$ cat src/rtl/chi_bank_reader_pkg.sv
`default_nettype none
// ============================================================================
// Package : chi_bank_reader_pkg
// Shared definitions for the chi-square bank reader: FSM state encodings,
// default word width and an index-width helper.
// Revision: 1.0 - initial release
// ============================================================================
package chi_bank_reader_pkg;

  // Two-state reader FSM, explicit 1-bit encoding
  localparam logic [0:0] ST_IDLE = 1'b0;
  localparam logic [0:0] ST_SEND = 1'b1;

  localparam int DEFAULT_PARAMETERBITS = 14;
  localparam int DEFAULT_NWORDS        = 8;

  // Bits needed to index n entries (never less than 1)
  function automatic int idx_bits(input int n);
    int b;
    b = 1;
    while ((1 << b) < n) b++;
    return b;
  endfunction

endpackage
`default_nettype wire

$ cat src/rtl/chi_bank_reader_min_tracker.sv
`default_nettype none
// ============================================================================
// Module  : chi_min_tracker
// Running unsigned minimum and its index over one frame of words. init
// restarts the search, update folds in one word, commit publishes the result
// (including the word presented on that same cycle).
// Revision: 1.0 - initial release
// ============================================================================
module chi_min_tracker
  import chi_bank_reader_pkg::*;
#(
  parameter int WIDTH = DEFAULT_PARAMETERBITS,
  parameter int IDXW  = 3
) (
  input  logic             clk,
  input  logic             rst_n,
  input  logic             i_init,
  input  logic             i_update,
  input  logic             i_commit,
  input  logic [WIDTH-1:0] i_word,
  input  logic [IDXW-1:0]  i_idx,
  output logic [WIDTH-1:0] o_min_val,
  output logic [IDXW-1:0]  o_min_idx
);

  logic [WIDTH-1:0] run_min_q, run_min_d;
  logic [IDXW-1:0]  run_idx_q, run_idx_d;
  logic [WIDTH-1:0] min_val_q, min_val_d;
  logic [IDXW-1:0]  min_idx_q, min_idx_d;
  logic             w_take;
  logic [WIDTH-1:0] w_cand_min;
  logic [IDXW-1:0]  w_cand_idx;

  // Strict compare: on a tie the earlier (lower) index is kept
  always_comb begin
    w_take     = (i_word < run_min_q);
    w_cand_min = w_take ? i_word : run_min_q;
    w_cand_idx = w_take ? i_idx  : run_idx_q;
  end

  // Next-state for running and published minimum
  always_comb begin
    run_min_d = run_min_q;
    run_idx_d = run_idx_q;
    min_val_d = min_val_q;
    min_idx_d = min_idx_q;
    if (i_init) begin
      run_min_d = '1;
      run_idx_d = '0;
    end else if (i_update) begin
      run_min_d = w_cand_min;
      run_idx_d = w_cand_idx;
    end
    if (i_commit) begin
      min_val_d = w_cand_min;
      min_idx_d = w_cand_idx;
    end
  end

  // Tracker registers, cleared asynchronously
  always_ff @(posedge clk or negedge rst_n) begin
    if (!rst_n) begin
      run_min_q <= '0;
      run_idx_q <= '0;
      min_val_q <= '0;
      min_idx_q <= '0;
    end else begin
      run_min_q <= run_min_d;
      run_idx_q <= run_idx_d;
      min_val_q <= min_val_d;
      min_idx_q <= min_idx_d;
    end
  end

  assign o_min_val = min_val_q;
  assign o_min_idx = min_idx_q;

endmodule
`default_nettype wire

$ cat src/rtl/chi_bank_reader.sv
`default_nettype none
// ============================================================================
// Module  : chi_bank_reader
// Snapshots NWORDS words of the chi-square/parameter bank on START and
// streams them out over VALID/READY with IDX and LAST tags, reporting the
// frame minimum and its index when the frame completes.
// Revision: 1.0 - initial release
// ============================================================================
module chi_bank_reader
  import chi_bank_reader_pkg::*;
#(
  parameter int PARAMETERBITS = DEFAULT_PARAMETERBITS,
  parameter int NWORDS        = DEFAULT_NWORDS,
  parameter int IDXBITS       = idx_bits(NWORDS)
) (
  input  logic                            CLOCK,
  input  logic                            RESET_N,
  input  logic                            START,
  input  logic [NWORDS*PARAMETERBITS-1:0] BANK_IN,
  output logic [PARAMETERBITS-1:0]        DOUT,
  output logic [IDXBITS-1:0]              IDX,
  output logic                            VALID,
  input  logic                            READY,
  output logic                            LAST,
  output logic                            BUSY,
  output logic                            DONE,
  output logic [PARAMETERBITS-1:0]        MIN_VAL,
  output logic [IDXBITS-1:0]              MIN_IDX
);

  localparam logic [IDXBITS-1:0] LAST_IDX = IDXBITS'(NWORDS - 1);

  logic [0:0]               state_q, state_d;
  logic [PARAMETERBITS-1:0] shadow_q [NWORDS];
  logic [PARAMETERBITS-1:0] shadow_d [NWORDS];
  logic [PARAMETERBITS-1:0] dout_q, dout_d;
  logic [IDXBITS-1:0]       idx_q, idx_d;
  logic                     valid_q, valid_d;
  logic                     last_q, last_d;
  logic                     busy_q, busy_d;
  logic                     done_q, done_d;

  logic [PARAMETERBITS-1:0] w_bank_words [NWORDS];
  logic [IDXBITS-1:0]       w_next_idx;
  logic                     w_xfer;
  logic                     w_accept;
  logic                     w_final;

  genvar gi;
  generate
    for (gi = 0; gi < NWORDS; gi++) begin : g_unpack
      assign w_bank_words[gi] = BANK_IN[gi*PARAMETERBITS +: PARAMETERBITS];
    end
  endgenerate

  assign w_xfer     = valid_q & READY;
  assign w_accept   = (state_q == ST_IDLE) & START;
  assign w_final    = (state_q == ST_SEND) & w_xfer & last_q;
  assign w_next_idx = idx_q + IDXBITS'(1);

  // FSM state register
  always_ff @(posedge CLOCK or negedge RESET_N) begin
    if (!RESET_N) state_q <= ST_IDLE;
    else          state_q <= state_d;
  end

  // FSM next state: leave IDLE on START, return after the LAST transfer
  always_comb begin
    state_d = state_q;
    case (state_q)
      ST_IDLE: if (START)            state_d = ST_SEND;
      ST_SEND: if (w_xfer && last_q) state_d = ST_IDLE;
      default:                       state_d = ST_IDLE;
    endcase
  end

  // FSM outputs: snapshot on accept, advance the stream on each transfer
  always_comb begin
    shadow_d = shadow_q;
    dout_d   = dout_q;
    idx_d    = idx_q;
    valid_d  = valid_q;
    last_d   = last_q;
    busy_d   = busy_q;
    done_d   = 1'b0;
    if (w_accept) begin
      shadow_d = w_bank_words;
      dout_d   = w_bank_words[0];
      idx_d    = '0;
      valid_d  = 1'b1;
      last_d   = 1'b0;
      busy_d   = 1'b1;
    end else if (state_q == ST_SEND && w_xfer) begin
      if (last_q) begin
        valid_d = 1'b0;
        last_d  = 1'b0;
        busy_d  = 1'b0;
        done_d  = 1'b1;
      end else begin
        dout_d = shadow_q[w_next_idx];
        idx_d  = w_next_idx;
        last_d = (w_next_idx == LAST_IDX);
      end
    end
  end

  // Datapath registers, all cleared asynchronously
  always_ff @(posedge CLOCK or negedge RESET_N) begin
    if (!RESET_N) begin
      for (int i = 0; i < NWORDS; i++) shadow_q[i] <= '0;
      dout_q  <= '0;
      idx_q   <= '0;
      valid_q <= 1'b0;
      last_q  <= 1'b0;
      busy_q  <= 1'b0;
      done_q  <= 1'b0;
    end else begin
      shadow_q <= shadow_d;
      dout_q   <= dout_d;
      idx_q    <= idx_d;
      valid_q  <= valid_d;
      last_q   <= last_d;
      busy_q   <= busy_d;
      done_q   <= done_d;
    end
  end

  chi_min_tracker #(
    .WIDTH (PARAMETERBITS),
    .IDXW  (IDXBITS)
  ) u_min (
    .clk       (CLOCK),
    .rst_n     (RESET_N),
    .i_init    (w_accept),
    .i_update  (state_q == ST_SEND && w_xfer),
    .i_commit  (w_final),
    .i_word    (dout_q),
    .i_idx     (idx_q),
    .o_min_val (MIN_VAL),
    .o_min_idx (MIN_IDX)
  );

  assign DOUT  = dout_q;
  assign IDX   = idx_q;
  assign VALID = valid_q;
  assign LAST  = last_q;
  assign BUSY  = busy_q;
  assign DONE  = done_q;

endmodule
`default_nettype wire

$ cat config.mk
export PLATFORM = ihp-sg13g2
export DESIGN_NAME = chi_bank_reader
export DESIGN_NICKNAME = d
export VERILOG_FILES = /design/src/rtl/chi_bank_reader_pkg.sv /design/src/rtl/chi_bank_reader_min_tracker.sv /design/src/rtl/chi_bank_reader.sv
export SDC_FILE = /design/constraint.sdc
export NUM_CORES = 1
export LEC_CHECK = 0
export ABC_AREA = 1
export BUFFER_PORTS_ARGS = -buffer_cell sg13g2_buf_2
export CELL_PAD_IN_SITES_DETAIL_PLACEMENT = 0
export CELL_PAD_IN_SITES_GLOBAL_PLACEMENT = 2
export CORE_MARGIN = 24
export CORE_UTILIZATION = 38
export DETAILED_ROUTE_END_ITERATION = 8
export GPL_ROUTABILITY_DRIVEN = 0
export PLACE_DENSITY_LB_ADDON = 0.1
export SLEW_MARGIN = 10
export SYNTH_ARGS = -nofsm -noshare
export SYNTH_HDL_FRONTEND = slang
export SYNTH_HIERARCHICAL = 1
export SYNTH_SLANG_ARGS = --single-unit
$ cat constraint.sdc
create_clock -name CLOCK -period 1.6 [get_ports CLOCK]
set_clock_uncertainty 0.05 [all_clocks]
set_input_delay 0.16 -clock CLOCK [delete_from_list [all_inputs] [get_ports CLOCK]]
set_output_delay 0.16 -clock CLOCK [all_outputs]
set_load 0.05 [all_outputs]
Word level (Yosys, flattened, before mapping)
Cells that the tools add are included.
{"block": "totals", "elab_cells": 62, "out_inout_bits": 38, "in_bits": 116, "register_bits": 167}
{"block": "classes", "bitwise_logic": 6, "addsub": 1, "n_reduce_logical": 6, "magnitude_cmp": 2, "mux": 27, "eq_ne": 2}
{"cell": "$mux 14", "n": 8}
{"cell": "$bmux 14 s3", "n": 1}
{"cell": "$mux 3", "n": 6}
{"cell": "$lt 14x14->1", "n": 1}
{"cell": "$mux 1", "n": 11}
{"cell": "$and 1x1->1", "n": 4}
{"cell": "$ge 4x4->1 const B", "n": 1}
{"cell": "$not 3->4", "n": 1}
{"cell": "$reduce_and 2->1", "n": 2}
{"cell": "$reduce_bool 2->1", "n": 2}
{"cell": "$add 3x1->3 const B", "n": 1}
{"cell": "$eq 3x3->1 const B", "n": 1}
{"cell": "$logic_and 1x1->1", "n": 2}
{"cell": "$ne 2x1->1 const B", "n": 1}
{"cell": "$pmux 1 s2", "n": 1}
{"cell": "$not 1->1", "n": 1}

Longest topological paths before layout
Gate-level depths: netlist (run 1).
{"block": "depth", "ltp_word": 8, "mapped_depth": 21, "mapped_depth_nobuf": 20}

Cells and area by module
The synthesis (run 1) kept the hierarchy.
{"mod": "chi_bank_reader", "instances": 1, "cells_per_inst": 568, "area_per_inst_um2": 11072.3}
{"mod": "chi_min_tracker", "instances": 1, "cells_per_inst": 256, "area_per_inst_um2": 3488.9}

Worst setup path after synthesis (run 1)
Ideal clock, no wire load.
{"block": "synth_timing", "path_type": "reg2reg", "start": "reg dout_q[2], in the netlist DOUT[2]", "end": "reg u_min.min_val_q[10], in the netlist u_min/o_min_val[10]", "setup_time_ps": 120, "path_stages_with_launch": 21, "path_buffers": 1, "slack_ps": 86, "t_arrival_ps": 1343, "cell_sequence": "dfrbpq_1 > nor2_1 > nor2_1 > nand2_1 > nand2_1 > nand2_2 > nand2_2 > nand2_2 > nand2_2 > nand2_2 > nand2_2 > nand2_2 > nand2_2 > nand2_2 > nand2_2 > nand2_2 > nand2_2 > buf_8 > nand2_2 > nand3_1 > nand2_1"}
{"block": "synth_between", "elab_chain_cells": 2}
{"item": "from (decl)", "line": "chi_bank_reader.sv:36", "rtl": "logic [PARAMETERBITS-1:0] dout_q, dout_d;"}
{"item": "from (signal assigned)", "line": "chi_bank_reader.sv:119", "rtl": "dout_q <= dout_d;"}
{"item": "$lt 14x14->1", "line": "chi_bank_reader_min_tracker.sv:36", "rtl": "w_take = (i_word < run_min_q);"}
{"item": "$mux 14", "line": "chi_bank_reader_min_tracker.sv:37", "rtl": "w_cand_min = w_take ? i_word : run_min_q;"}
{"item": "to (signal assigned)", "line": "chi_bank_reader_min_tracker.sv:70", "rtl": "min_val_q <= min_val_d;"}
{"item": "to (decl)", "line": "chi_bank_reader_min_tracker.sv:28", "rtl": "logic [WIDTH-1:0] min_val_q, min_val_d;"}
Every way passes these cells.
A chain may end at the register's enable or synchronous reset.

Final worst setup path (run 1)
{"block": "layout_timing", "start": "reg u_min.run_min_q[0]", "end": "reg u_min.min_val_q[1], in the netlist u_min/o_min_val[1]"}
{"block": "layout_between", "elab_chain_cells": 2}
{"item": "from (decl)", "line": "chi_bank_reader_min_tracker.sv:26", "rtl": "logic [WIDTH-1:0] run_min_q, run_min_d;"}
{"item": "from (signal assigned)", "line": "chi_bank_reader_min_tracker.sv:68", "rtl": "run_min_q <= run_min_d;"}
{"item": "$lt 14x14->1", "line": "chi_bank_reader_min_tracker.sv:36"}
{"item": "$mux 14", "line": "chi_bank_reader_min_tracker.sv:37"}
Every way passes these cells.

==> results.cfg, run 1 <==
[power_and_ir_drop]
p_leak_nw = 1270
vdd_drop_max_uv = 13600
cellPowerDensity_nw_per_um2 = 988

[setup_path]
cpMostUsedCell = nand2_2
worstPathRequired_ns = 1.80
slowest_stage = dfrbpq_2
path_max_fanout = 7
path_class = reg -> reg
cpLargestDelayFamily = simple AND/OR/NAND/NOR gates
max_stage_delay_ns = 0.19
crit_chain = inv_2 -> nor2_2 -> nand2_1 -> nand2_1 -> nand2_2 -> nand2_2 -> nand2_2 -> nand2_2 -> nand2_2 -> nand2_2 -> nand2_2 -> nand2_2 -> nand2_2 -> nand2_2 -> nand2_2 -> nand2_2 -> nand2_2 -> buf_8 -> nand2_1 -> nand3_1 -> nand2_1
end_kind = flip-flop
cp.arrival_ns = 1.67
path_buf_inv = 2
cp-start-kind = flip-flop

[final_layout]
num_antenna_cells = 0
fin_nets = 1316
area.growth.synth_to_final_pct = 36.1
drive_above_1_share = 0.228
instances_no_fill = 1205
fin_area_um2 = 19800

[synth]
yosysWarnings = 4
syn_inst = 824
yosysTopAreaCell = dfrbpq_1
synth_top_area_share = 0.562
ys_top_cells_by_area = dfrbpq_1, mux2_1, nand2_1
syn_nets = 940
synth_cell_types = 24
synthesis.area_um2 = 14600
ys_seq_area_frac = 0.562
ys_ff_latch = 167
syn_avg_cell_area_um2 = 17.7

[global_routing]
grt.overflow.total = 0
antenna_found_initial = 0
grt_max_degree = 17
grt_pass1_vias = 7675
grt_pass1_wl_um = 53900
grt_usage = 0.0796

[sta]
setup_viol = 0
worst_pin_slew_ns = 0.285
final.setup.tns_ns = 0
drv_fanout = 1
fmax_ghz = 0.682
whs_ns = 0.105
max_slew_margin = 0.886
slew_viol_final = 0
min_period_ns = 1.47
timing.final.crit_share = 0.916
hold_viol = 0

[detailed_routing]
wl_um = 35300
wl_per_cell_um = 29.3
ant_nets = 0
route.detailed.drc = 0
drtIter0Drc = 307
first_pass_iters = 5
via_count = 6823
vias_per_cell = 5.66

[flow_run]
cap_violations = 0

[floorplanning]
core_um2 = 37700
die_area_um2 = 59400
die-height_um = 244
initial_core_util = 0.387
num_io_pins = 154
rows = 51
die_w_um = 244
tap_cells = 0

[clock_network]
max-clock-path-buffers = 3
clkSinkCount = 167
htree_num_levels = 5
clk_pin_slew_ns = 0.03
cts_tree = built
clk_latency_ns = 0.37
cts_root_buffer = buf_8
cts_buffers = 49

[worst_hold_path]
hp-class = in -> async

[place]
dp_hpwl_um = 27100
io_buffers = 153
dp.cells = 1035
post_dp_cell_area_um2 = 16400

[outcome]
status = finished, violations left
failed_checks = fanout limit
-- cell type report --
cell class | count | area, µm²
Multi-Input combinational cell | 555 | 5650
Inverter | 62 | 350
Sequential cell | 167 | 8190
Fill cell | 2095 | 17800
Clock inverter | 7 | 38.1
Clock buffer | 49 | 1500
Timing Repair Buffer | 365 | 4090
-- layer usage --
layer	wire length, µm	track usage	up-vias
Metal1	-	-	3623
Metal2	18700	0.191	3132
Metal3	16300	0.133	68
Metal4	383	0	0
Metal5	0	0	-
-- placed cells by master (no fill, tap or decap), types with 7 or more instances in the layout --
cell type,netlist,final
inv_2,7,7
buf_16,0,16
mux2_1,98,98
buf_2,18,172
inv_1,55,62
dfrbpq_1,167,162
nand2_1,196,195
nor2b_1,15,15
nor2_1,41,40
o21ai_1,23,23
buf_1,17,73
dlygate4sd3_1,0,113
nand3_1,84,84
a22oi_1,31,31
buf_8,3,39
nand2_2,25,26
a21oi_1,28,28
-- sequential cells by signal (all words and copies together) (netlist names) --
register / flops
DONE: 1
u_min/run_idx_q: 3
BUSY: 1
IDX: 3
u_min/run_min_q: 14
shadow_q: 112
u_min/o_min_idx: 3
DOUT: 14
state_q: 1
u_min/o_min_val: 14
LAST: 1
-- where the power goes --
group          internal [mW]  switching, mW  total, mW
clock                   2.98           1.39       4.37
combinational           2.47           3.48       5.96
sequential              8.44          0.810       9.25
total                   13.9           5.69       19.6
-- logic make-up (layout without fill, tap and decap cells) --
logic type / after synthesis / after routing / share of synthesized area
and+or+nand+nor: 369 / 369 / 0.205
DFF: 167 / 167 / 0.562
buffers and inverters: 102 / 483 / 0.0506
muxes: 98 / 98 / 0.122
AOI/OAI and AO/OA: 85 / 85 / 0.0577
xor gates and xnor gates: 3 / 3 / 0.00299
-- worst paths after layout --
check | start | end | slack [ns] | cells past startpoint
max | u_min/run_min_q[0] | u_min/o_min_val[1] | 0.13 | 21
min | RESET_N | shadow_q[111] | 0.10 | 2
max reg2reg | u_min/run_min_q[0] | u_min/o_min_val[1] | 0.13 | 21
min reg2reg | u_min/o_min_idx[0] | u_min/o_min_idx[0] | 0.24 | 2
max in group asynchronous | RESET_N | shadow_q[99] | 0.86 | 4
min in group CLOCK | READY | LAST | 0.15 | 6
-- through the flow --
stage,total power [mW],utilization,setup WS (ns)
finish,19.6,0.526,0.135
detailed placement,15.0,0.435,0.0282
global route,20.7,0.526,-0.0117
CTS,19.6,0.525,0.00392
floorplan,13.2,-,0.0865
global placement,14.9,0.435,0.0736
-- cells in the mapped netlist (all sizes together) --
master    n
a21o      1
a21oi    30
a22oi    31
buf      40
dfrbpq  167
inv      62
mux2     98
nand2   221
nand2b    1
nand3    84
nor2     45
nor2b    16
nor3      2
o21ai    23
xnor2     3
-- timing repair --
item / CTS / global route
endpoints found under the hold margin: 117 / 0
hold buffers: 113 / 0
resized for setup: 0 / 15
endpoints found under the setup margin: 0 / 31
setup buffers: 0 / 1
No activity file was read; power rests on OpenSTA's default activity.
==> run 2: changes to the inputs <==
--- a/config.mk
+++ b/config.mk
@@ -7,8 +7,10 @@
 export LEC_CHECK = 0
 export ABC_AREA = 1
 export BUFFER_PORTS_ARGS = -buffer_cell sg13g2_buf_2
+export CAP_MARGIN = 20
 export CELL_PAD_IN_SITES_DETAIL_PLACEMENT = 0
 export CELL_PAD_IN_SITES_GLOBAL_PLACEMENT = 2
+export CORE_ASPECT_RATIO = 1.5
 export CORE_MARGIN = 24
 export CORE_UTILIZATION = 38
 export DETAILED_ROUTE_END_ITERATION = 8
==> run 2 against run 1 <==
  * Critical path depth stayed put
  * Routed wire length decreased by 2.2%
  * Combinational power shrank 1%
  * Final cell count unchanged
  * Non-clock buffer count is the same
  * The flow still finishes with violations (fanout limit)
  * First-iteration DRC count shrank 0.33%
  * Sequential share of layout area about the same
  * Largest power group unchanged
==> results.cfg, run 2 (synthesized netlist as in run 1, its figures left out) <==
[outcome]
status = finished, violations left
failed_checks = fanout limit

[global_routing]
grt.overflow.total = 0
grt_usage = 0.0782
grt_pass1_wl_um = 52700
antenna_found_initial = 0
grt_pass1_vias = 7589
grt_max_degree = 17

[setup_path]
path_max_fanout = 7
worstPathRequired_ns = 1.80
cp.arrival_ns = 1.71
cp-start-kind = flip-flop
path_class = reg -> reg
end_kind = flip-flop

[floorplanning]
core_um2 = 37300
num_io_pins = 154
die_w_um = 208
rows = 62
die-height_um = 288
initial_core_util = 0.390
tap_cells = 0
die_area_um2 = 59800

[power_and_ir_drop]
p_switching_mw = 5.64
pwr-share-comb = 0.302
total_power_mw = 19.5
sw_frac_of_total = 0.290
seq_power_share = 0.475
intPower_mw = 13.8
cellPowerDensity_nw_per_um2 = 982
p_leak_nw = 1250
p_clk_frac = 0.223
vdd_drop_max_uv = 37700

[clock_network]
clk_latency_ns = 0.37
cts_root_buffer = buf_8
max-clock-path-buffers = 3
clkSinkCount = 167
clk_pin_slew_ns = 0.03
htree_num_levels = 5
cts_buffers = 49
cts_tree = built

[flow_run]
cap_violations = 0

[detailed_routing]
wl_um = 34500
via_count = 6953
metal4WireLength_um = 1100
metal3WireLength_um = 15800
route.detailed.drc = 0
drtIter0Drc = 306
ant_nets = 0
wl_per_cell_um = 28.6
vias_per_cell = 5.77
first_pass_iters = 4
wl_metal2_um = 17700

[sta]
setup_viol = 0
min_period_ns = 1.51
hold_viol = 0
slew_viol_final = 0
whs_ns = 0.0218
rsz0062_at_grt = yes
drv_fanout = 1
timing.final.crit_share = 0.945
max_slew_margin = 0.899
worst_pin_slew_ns = 0.253
fmax_ghz = 0.661

[final_layout]
area.growth.synth_to_final_pct = 36.2
largest_reg_flops = 112
drive_above_1_share = 0.233
mostFrequentLayoutCell = nand2_1
top_register = shadow_q
num_antenna_cells = 0
fin_nets = 1316
final_util = 0.531
layout_common_cells = nand2_1, buf_2, dfrbpq_1

[place]
dp_hpwl_um = 26900
io_buffers = 153

[worst_hold_path]
hp-class = in -> async
## run 2: power by group through the flow
| stage | sequential [mW] | clock [mW] | combinational, mW |
|---|---|---|---|
| 2_1_floorplan | 9.67 | 0 | 3.51 |
| 3_3_place_gp | 9.28 | 0 | 5.63 |
| 3_5_place_dp | 9.32 | 0 | 5.69 |
| 4_1_cts | 9.29 | 4.40 | 5.89 |
| 5_1_grt | 9.45 | 4.60 | 6.53 |
| 6_report | 9.25 | 4.34 | 5.88 |
## run 2: path summary, 6_finish.rpt
kind | startpoint | end | slack (ns) | depth (start not counted)
worst max-delay path | u_min/run_min_q[2] | u_min/o_min_val[7] | 0.09 | 21
worst min-delay path | RESET_N | DOUT[4] | 0.02 | 1
worst max register to register | u_min/run_min_q[2] | u_min/o_min_val[7] | 0.09 | 21
worst min register to register | u_min/o_min_val[11] | u_min/o_min_val[11] | 0.24 | 2
max in group asynchronous | RESET_N | u_min/run_min_q[2] | 0.97 | 3
min in group CLOCK | READY | LAST | 0.08 | 5
## run 2: layout make-up
class,instances,area (µm²)
Fill cell,2106,17500
Timing Repair Buffer,365,4100
Clock inverter,7,38.1
Sequential cell,167,8180
Clock buffer,49,1500
Inverter,62,352
Multi-Input combinational cell,555,5650
## run 2: critical path, cell delays in order, from the launching register on
cell and delay, ns:
dfrbpq_1 0.19, inv_2 0.05, nor2_1 0.03, nor2_1 0.07
nand2_1 0.05, nand2_1 0.05, nand2_2 0.06, nand2_2 0.04
nand2_2 0.04, nand2_2 0.04, nand2_2 0.04, nand2_2 0.04
nand2_2 0.05, nand2_2 0.04, nand2_2 0.05, nand2_2 0.04
nand2_2 0.09, nand2_2 0.06, buf_2 0.16, nand2_2 0.07
nand3_1 0.05, nand2_1 0.05
## run 2: routing by layer
layer / vias to the layer above / track usage / part of all wire
Metal4: 4 / 0.00339 / 0.032
Metal5: - / 0 / 0.00029
Metal3: 113 / 0.128 / 0.46
Metal2: 3211 / 0.187 / 0.51
Metal1: 3625 / - / -
## run 2: what timing repair did
action                                  4_1_cts  5_1_grt
endpoints found under the setup margin        0       32
setup buffers                                 0        0
hold buffers                                113        0
endpoints found under the hold margin       117        0
gates resized for setup                       0        8
## run 2: through the flow
step | instance area (µm²) | cells | setup TNS (ns) | setup slack [ns]
floorplan | 14600 | 824 | 0 | 0.0865
global placement | 16400 | 1036 | 0 | 0.0932
detailed placement | 16400 | 1036 | 0 | 0.0688
CTS | 19800 | 1205 | 0 | 0.0596
global route | 19800 | 1205 | -0.156 | -0.0193
finish | 19800 | 1205 | 0 | 0.0878
==> run 3: changes to the inputs <==
--- a/config.mk
+++ b/config.mk
@@ -6,16 +6,17 @@
 export NUM_CORES = 1
 export LEC_CHECK = 0
 export ABC_AREA = 1
-export BUFFER_PORTS_ARGS = -buffer_cell sg13g2_buf_2
 export CAP_MARGIN = 20
 export CELL_PAD_IN_SITES_DETAIL_PLACEMENT = 0
 export CELL_PAD_IN_SITES_GLOBAL_PLACEMENT = 2
 export CORE_ASPECT_RATIO = 1.5
 export CORE_MARGIN = 24
-export CORE_UTILIZATION = 38
+export CORE_UTILIZATION = 42
 export DETAILED_ROUTE_END_ITERATION = 8
+export DONT_BUFFER_PORTS = 1
 export GPL_ROUTABILITY_DRIVEN = 0
 export PLACE_DENSITY_LB_ADDON = 0.1
+export REMOVE_ABC_BUFFERS = 1
 export SLEW_MARGIN = 10
 export SYNTH_ARGS = -nofsm -noshare
 export SYNTH_HDL_FRONTEND = slang
==> run 3 against run 2 <==
  * The run ends with hold timing, fanout limit unresolved
  * Fmax up 1.7%
  * Sequential power up 2.9%
  * Non-clock buffer count down 160
  * Combinational power down 10%
  * Clock-buffer cell count unchanged
  * Routed wire length down 5.1%
  * Via count down 9.8%
  * Sequential cell count unchanged
  * Critical endpoint is now u_min/run_min_q[4]
  * Largest power group unchanged
==> results.cfg, run 3 (synthesized netlist as in run 1, its figures left out) <==
[global_routing]
grt_usage = 0.0782
grt_max_degree = 168
antenna_found_initial = 0
grt_pass1_vias = 6751
grt_pass1_wl_um = 48600
grt.overflow.total = 0

[final_layout]
num_antenna_cells = 0
instances_no_fill = 1045
drive_above_1_share = 0.0967
top_register = shadow_q
layout_common_cells = nand2_1, dfrbpq_1, dlygate4sd3_1
fin_nets = 1156
area.growth.synth_to_final_pct = 26.1
fill_cells = 1816
fin_area_um2 = 18400
largest_reg_flops = 112
mostFrequentLayoutCell = nand2_1
final_util = 0.543

[sta]
drv_fanout = 4
final.setup.tns_ns = 0
setup_viol = 0
whs_ns = -0.124
finalWorstSetupSlack_ns = 0.113
max_slew_margin = 0.813
timing.final.crit_share = 0.929
rsz0062_at_grt = yes
worst_pin_slew_ns = 0.468
hold_viol = 95
fmax_ghz = 0.673
min_period_ns = 1.49
slew_viol_final = 0

[detailed_routing]
via_count = 6271
route.detailed.drc = 0
wl_per_cell_um = 31.3
wl_um = 32700
ant_nets = 0
vias_per_cell = 6.00
drtIter0Drc = 279
first_pass_iters = 4

[setup_path]
rr_startpoint = u_min/run_min_q[2]
r2r_cells = 21
worstPathRequired_ns = 1.80
path_class = reg -> reg
end_kind = flip-flop
path_max_fanout = 8
rr_endpoint = u_min/run_min_q[4]
cp-start-kind = flip-flop
ff2ff_setup_slack_ns = 0.11
cp-startpoint = u_min/run_min_q[2]
cp.arrival_ns = 1.69

[place]
dp.cells = 870
dp_hpwl_um = 23900
post_dp_cell_area_um2 = 14800
dpl_worst_slack_ns = 0.0685
io_buffers = 0

[outcome]
status = finished, violations left
failed_checks = hold timing, fanout limit

[floorplanning]
die_area_um2 = 55200
initial_core_util = 0.430
core_um2 = 33800
num_io_pins = 154
tap_cells = 0
die_w_um = 200
rows = 59
die-height_um = 276

[clock_network]
cts_buffers = 49
cts_root_buffer = buf_8
max-clock-path-buffers = 3
clkSinkCount = 167
clk_pin_slew_ns = 0.03
cts_tree = built
htree_num_levels = 5
clk_latency_ns = 0.37

[power_and_ir_drop]
cellPowerDensity_nw_per_um2 = 1040
vdd_drop_max_uv = 20800
p_leak_nw = 1110
total_power_mw = 19.1

[flow_run]
cap_violations = 0

[worst_hold_path]
hp-class = in -> async
## run 3: worst max-delay path, cell delays in order (launching register included)
cell and delay, ns:
dfrbpq_1 0.18, inv_2 0.05, nor2_1 0.03, nor2_1 0.06, nand2_1 0.05, nand2_1 0.05
nand2_2 0.05, nand2_2 0.03, nand2_2 0.04, nand2_2 0.04, nand2_2 0.04, nand2_2 0.03
nand2_2 0.05, nand2_2 0.04, nand2_2 0.05, nand2_2 0.04, nand2_2 0.09, nand2_2 0.07
buf_4 0.14, nand2_1 0.08, nand3_1 0.05, nand2_1 0.06
## run 3: worst max path at each step
| stage | depth (start not counted) | to |
|---|---|---|
| final | 21 | u_min/run_min_q[4] |
| after global routing | 20 | u_min/run_min_q[3] |
| after CTS | 20 | u_min/run_min_q[8] |
| after detailed placement | 20 | u_min/run_min_q[4] |
| after global placement | 21 | u_min/run_min_q[12] |
| after floorplan | 7 | DOUT[10] |
## run 3: final cells by class
class	count	area, µm²	share of cell area
clock buffers	49	1500	0.0819
clock inverters	7	38.1	0.00207
inverters	62	350	0.0191
multi-input cells	555	5640	0.307
flip-flops and latches	167	8180	0.445
repair buffers	205	2650	0.144
## run 3: where the power goes
part           switching, mW  total, mW  internal (mW)
Sequential              1.08       9.52           8.43
Combinational           3.11       5.28           2.16
Clock                   1.38       4.35           2.98
Total                   5.57       19.1           13.6
## run 3: layer usage
layer / vias to the layer above / GRT usage / wire (µm)
Metal5: - / 0 / 0
Metal4: 0 / 0 / 604
Metal3: 85 / 0.126 / 14700
Metal2: 2884 / 0.193 / 17400
Metal1: 3302 / - / -
## run 3: repair_timing
item                                   CTS  global route
hold buffers                           114             5
gates resized for setup                  0             4
setup buffers                            0             0
setup endpoints to repair                0            28
endpoints found under the hold margin  180            10
